==> src/rtl/sr_reg_pkg.sv <==
// Shared types and defaults for the SR register bank.
package sr_reg_pkg;

   // How a channel resolves a simultaneous set and reset request.
   typedef enum logic [1:0] {
      SR_MODE_HOLD    = 2'd0,
      SR_MODE_SET_DOM = 2'd1,
      SR_MODE_RST_DOM = 2'd2,
      SR_MODE_TOGGLE  = 2'd3
   } sr_mode_t;

   localparam int SR_CNT_W_DEF = 8;

endpackage

==> src/rtl/sr_cell.sv <==
// One SR channel: registered state, rising-edge pulse and sticky conflict flag.
module sr_cell
   import sr_reg_pkg::*;
#(
   parameter sr_mode_t MODE    = SR_MODE_HOLD,
   parameter logic     RST_BIT = 1'b1
) (
   input  logic clk,
   input  logic rst,
   input  logic en,
   input  logic s,
   input  logic r,
   input  logic clr_err,
   output logic q,
   output logic q_rise,
   output logic conflict_flag
);

   logic r_q;
   logic r_rise;
   logic r_flag;
   logic w_q_nxt;
   logic w_conflict;

   assign w_conflict = en & s & r;

   always_comb begin
      w_q_nxt = r_q;
      if (en) begin
         case ({s, r})
            2'b10:   w_q_nxt = 1'b1;
            2'b01:   w_q_nxt = 1'b0;
            2'b11: begin
               case (MODE)
                  SR_MODE_SET_DOM: w_q_nxt = 1'b1;
                  SR_MODE_RST_DOM: w_q_nxt = 1'b0;
                  SR_MODE_TOGGLE:  w_q_nxt = ~r_q;
                  default:         w_q_nxt = r_q;
               endcase
            end
            default: w_q_nxt = r_q;
         endcase
      end
   end

   // Clear takes effect before a same-edge conflict is captured.
   always_ff @(posedge clk) begin
      if (rst) begin
         r_q    <= RST_BIT;
         r_rise <= 1'b0;
         r_flag <= 1'b0;
      end else begin
         r_q    <= w_q_nxt;
         r_rise <= ~r_q & w_q_nxt;
         r_flag <= (r_flag & ~clr_err) | w_conflict;
      end
   end

   assign q             = r_q;
   assign q_rise        = r_rise;
   assign conflict_flag = r_flag;

endmodule

==> src/rtl/sr_reg_bank.sv <==
// Bank of N independent SR channels with a shared saturating conflict counter.
module sr_reg_bank
   import sr_reg_pkg::*;
#(
   parameter int             N       = 8,
   parameter sr_mode_t       MODE    = SR_MODE_HOLD,
   parameter logic [N-1:0]   RST_VAL = {N{1'b1}},
   parameter int             CNT_W   = SR_CNT_W_DEF
) (
   input  logic             clk,
   input  logic             rst,
   input  logic             en,
   input  logic [N-1:0]     s,
   input  logic [N-1:0]     r,
   input  logic             clr_err,
   output logic [N-1:0]     q,
   output logic [N-1:0]     q_rise,
   output logic [N-1:0]     conflict_flag,
   output logic [CNT_W-1:0] conflict_cnt
);

   localparam logic [CNT_W-1:0] CNT_MAX = {CNT_W{1'b1}};

   logic [CNT_W-1:0] r_cnt;
   logic             w_any_conflict;

   assign w_any_conflict = en & (|(s & r));

   for (genvar i = 0; i < N; i++) begin : g_cell
      sr_cell #(
         .MODE    (MODE),
         .RST_BIT (RST_VAL[i])
      ) u_cell (
         .clk           (clk),
         .rst           (rst),
         .en            (en),
         .s             (s[i]),
         .r             (r[i]),
         .clr_err       (clr_err),
         .q             (q[i]),
         .q_rise        (q_rise[i]),
         .conflict_flag (conflict_flag[i])
      );
   end

   // A clear coinciding with a new conflict leaves the count at exactly one.
   always_ff @(posedge clk) begin
      if (rst) begin
         r_cnt <= '0;
      end else if (clr_err) begin
         r_cnt <= w_any_conflict ? CNT_W'(1) : '0;
      end else if (w_any_conflict && (r_cnt != CNT_MAX)) begin
         r_cnt <= r_cnt + CNT_W'(1);
      end
   end

   assign conflict_cnt = r_cnt;

endmodule

==> config.mk <==
export PLATFORM = ihp-sg13g2
export DESIGN_NAME = sr_reg_bank
export DESIGN_NICKNAME = d
export VERILOG_FILES = /design/src/rtl/sr_reg_pkg.sv /design/src/rtl/sr_cell.sv /design/src/rtl/sr_reg_bank.sv
export SDC_FILE = /design/constraint.sdc
export NUM_CORES = 1
export LEC_CHECK = 0
export ABC_AREA = 1
export BUFFER_PORTS_ARGS = -buffer_cell sg13g2_buf_4
export CORE_MARGIN = 20
export CORE_UTILIZATION = 45
export CTS_CLUSTER_DIAMETER = 30
export CTS_CLUSTER_SIZE = 7
export DETAILED_ROUTE_END_ITERATION = 16
export PLACE_DENSITY_LB_ADDON = 0.15
export RECOVER_POWER = 100
export SETUP_SLACK_MARGIN = 0.1
export SKIP_LAST_GASP = 1
export SLEW_MARGIN = 20
export SYNTH_ARGS = -nofsm -noshare
export SYNTH_HDL_FRONTEND = slang
export SYNTH_HIERARCHICAL = 1
export SYNTH_SLANG_ARGS = --single-unit
==> constraint.sdc <==
create_clock -name clk -period 1.4 [get_ports clk]
set_input_delay 0.42 -clock clk [delete_from_list [all_inputs] [get_ports clk]]
set_output_delay 0.42 -clock clk [all_outputs]
set_load 0.005 [all_outputs]
==> results_dict.tcl <==
set metrics [dict create \
    status "complete, no violations" \
    grt_overall_usage_pct 5.62 \
    cts.reportedPaths.clkPinSlew_ns 0.04 \
    path_class "reg -> reg" \
    clockBufferDepth 2 \
    postRouteWirelength_um 5830 \
    first_global_vias 1515 \
    post_route_cells_drive_above_1_share_pct 12.7 \
    port_buffers 51 \
    drt-pass1-iter-count 4 \
    timing.setup.tns_ns 0 \
    hold_violations 0 \
    yosys_register_bits 32 \
    design.die.area_um2 15000 \
    clkLatencyLatePin_ns 0.22 \
    timing.critical_path.required_ns 1.49 \
    final.min_clock_period_ns 1.24 \
    drt-initial-drc-count 57 \
    worstHoldPathCells 2 \
    grt_setup_unrepaired "false" \
    synth_seq_area_share_pct 51.0 \
    grt_pass1_wl_um 9280 \
    max_slew.worst_pin.slew_ns 0.236 \
    layout_commonest_cell "sg13g2_nand2_1" \
    die_w_um 123 \
    avgSynthCellArea_um2 13.7 \
    synthesis.instances 224 \
    timing.max_slew.rel_slack_pct 90.6 \
    maximum_number_of_pins_on_one_net_before_global_route_repair 9 \
    holdWs_ns 0.300 \
    dpl.hpwl_um 4720 \
    ctsHtreeMaxLevel 3 \
    maxCapViolCount 0 \
    drc_errors 0 \
    worst_hold_path_type "reg -> reg" \
    drv_fanout 0 \
    num_tap_cells 0 \
    placementRows 21 \
    effective_utilization_at_floorplan_pct 47.1 \
    place_inst 309 \
    routed_wire_length_per_instance_um 18.1 \
    rr_worst_depth 7 \
    design.final.nets 345 \
    report.power.total_mw 1.85 \
    clock-sinks 32 \
    layout.cells.most_common_list "sg13g2_nand2_1 (60), sg13g2_inv_1 (35), sg13g2_dfrbpq_1 (32), sg13g2_tiehi (32), sg13g2_dlygate4sd2_1 (31)" \
    fin_cells 323 \
    pwr_density_cell_nw_per_um2 442 \
    floorplan_core_area_um2 6520 \
    io_pins 52 \
    final.setup_skew_ns 0.00422 \
    endpoint_kind "flop" \
    placedInstanceArea_um2 4060 \
    drt.antenna.violating_nets 0 \
    period_share_pct 88.7 \
    die_y_um 123 \
    cts_made_buffers 9 \
    cellLeakagePower_nw 154 \
    finalSetupViolations 0 \
    replace_congestion 0.498 \
    final.fill_count 392 \
    setup.worst_path.start_class "flop" \
    antenna_found_initial 0 \
    total_count_of_max_transition_violations_in_the_final_report 0 \
    post_syn_area_um2 3070 \
    max_freq_mhz 805 \
    worst_ep_arrival_time_ns 1.33 \
    area_growth_pct 36.6 \
    yosysUniqueCellTypes 16 \
    vias_per_cell 4.68 \
    layout.cell_area.non_filler_um2 4190 \
    worstPathMaxFanout 7 \
    cts_tree "built" \
    clockRootBuffer "sg13g2_buf_4" \
    ir_worst_vdd_mv 6.00 \
    route.vias.total 1513 \
    synth-warning-count 11 \
    globalRoute.totalOverflow 0 \
    antenna-diode-count 0 \
]
-- through the flow --
step	setup WS, ns	utilization (%)
2_1_floorplan	0.306	-
3_3_place_gp	0.0627	62.3
3_5_place_dp	0.0181	62.3
4_1_cts	0.185	64.3
5_1_grt	0.0600	64.4
6_report	0.158	64.4
-- final cells by class --
type	count	area (um^2)	area share (%)
clock buffers	9	131	3.11
inverters	37	205	4.89
multi-input cells	146	1220	29.2
flip-flops and latches	32	1570	37.4
tie cells	32	232	5.54
repair buffers	67	836	19.9
-- worst max-delay path, stage by stage, from the launching register on --
cell             delay [ns]
sg13g2_dfrbpq_1        0.25
sg13g2_nand3_1         0.15
sg13g2_nor3_2          0.16
sg13g2_nand4_1         0.22
sg13g2_nand2_2         0.09
sg13g2_buf_1           0.10
sg13g2_a21oi_1         0.04
sg13g2_nor3_1          0.11
-- kinds of logic after synthesis --
logic type	after synthesis	synth area share, %
other	9	2.13
buffers and inverters	37	7.03
DFF	32	51.0
and+or+nand+nor	115	30.7
AOI/OAI and AO/OA	31	9.16
-- flip-flops by register name, indices dropped and copies added (netlist names) --
register                     flops
conflict_cnt                     8
g_cell.u_cell/conflict_flag      8
g_cell.u_cell/q                  8
g_cell.u_cell/q_rise             8
-- cell usage after synthesis --
| library cell | number | area (um^2) |
|---|---|---|
| sg13g2_a21oi_1 | 25 | 227 |
| sg13g2_nand2b_1 | 8 | 72.6 |
| sg13g2_nor3_1 | 1 | 9.07 |
| sg13g2_nor3_2 | 1 | 16.3 |
| sg13g2_nand2_2 | 2 | 21.8 |
| sg13g2_or2_2 | 1 | 10.9 |
| sg13g2_nor2_2 | 8 | 87.1 |
| sg13g2_nand3_1 | 19 | 172 |
| sg13g2_nor2_1 | 13 | 94.3 |
| sg13g2_tiehi | 9 | 65.3 |
| sg13g2_nand2_1 | 60 | 435 |
| sg13g2_dfrbpq_1 | 32 | 1570 |
| sg13g2_o21ai_1 | 6 | 54.4 |
| sg13g2_inv_2 | 8 | 58.1 |
| sg13g2_nand4_1 | 2 | 21.8 |
| sg13g2_inv_1 | 29 | 158 |
-- report_power, final --
group / switching [mW] / internal, mW / total [mW]
Clock: 0.208 / 0.234 / 0.443
Combinational: 0.0886 / 0.0769 / 0.166
Sequential: 0.00948 / 1.24 / 1.24
-- metal layers --
layer	wire [um]	part of all wire, %	vias up	track usage (%)
Metal2	3540	61	616	15.6
Metal3	2230	38	10	7.90
Metal5	0	0	-	0
Metal1	-	-	887	-
Metal4	62	1.1	0	0
-- path summary, 6_finish.rpt --
path | start | slack, ns | to
max | conflict_cnt[0]$_SDFFE_PP0P_ | 0.16 | conflict_cnt[1]$_SDFFE_PP0P_
min reg2reg | g_cell[5].u_cell/conflict_flag$_SDFF_PP0_ | 0.30 | g_cell[5].u_cell/conflict_flag$_SDFF_PP0_
min | g_cell[5].u_cell/conflict_flag$_SDFF_PP0_ | 0.30 | g_cell[5].u_cell/conflict_flag$_SDFF_PP0_
max reg2reg | conflict_cnt[0]$_SDFFE_PP0P_ | 0.16 | conflict_cnt[1]$_SDFFE_PP0P_
-- repair_timing --
action,CTS,global route
endpoints found under the setup margin,0,5
setup buffers,0,5
hold buffers,0,0
resized for setup,0,1
endpoints found under the hold margin,0,0
Power figures use the tool's default switching activity.
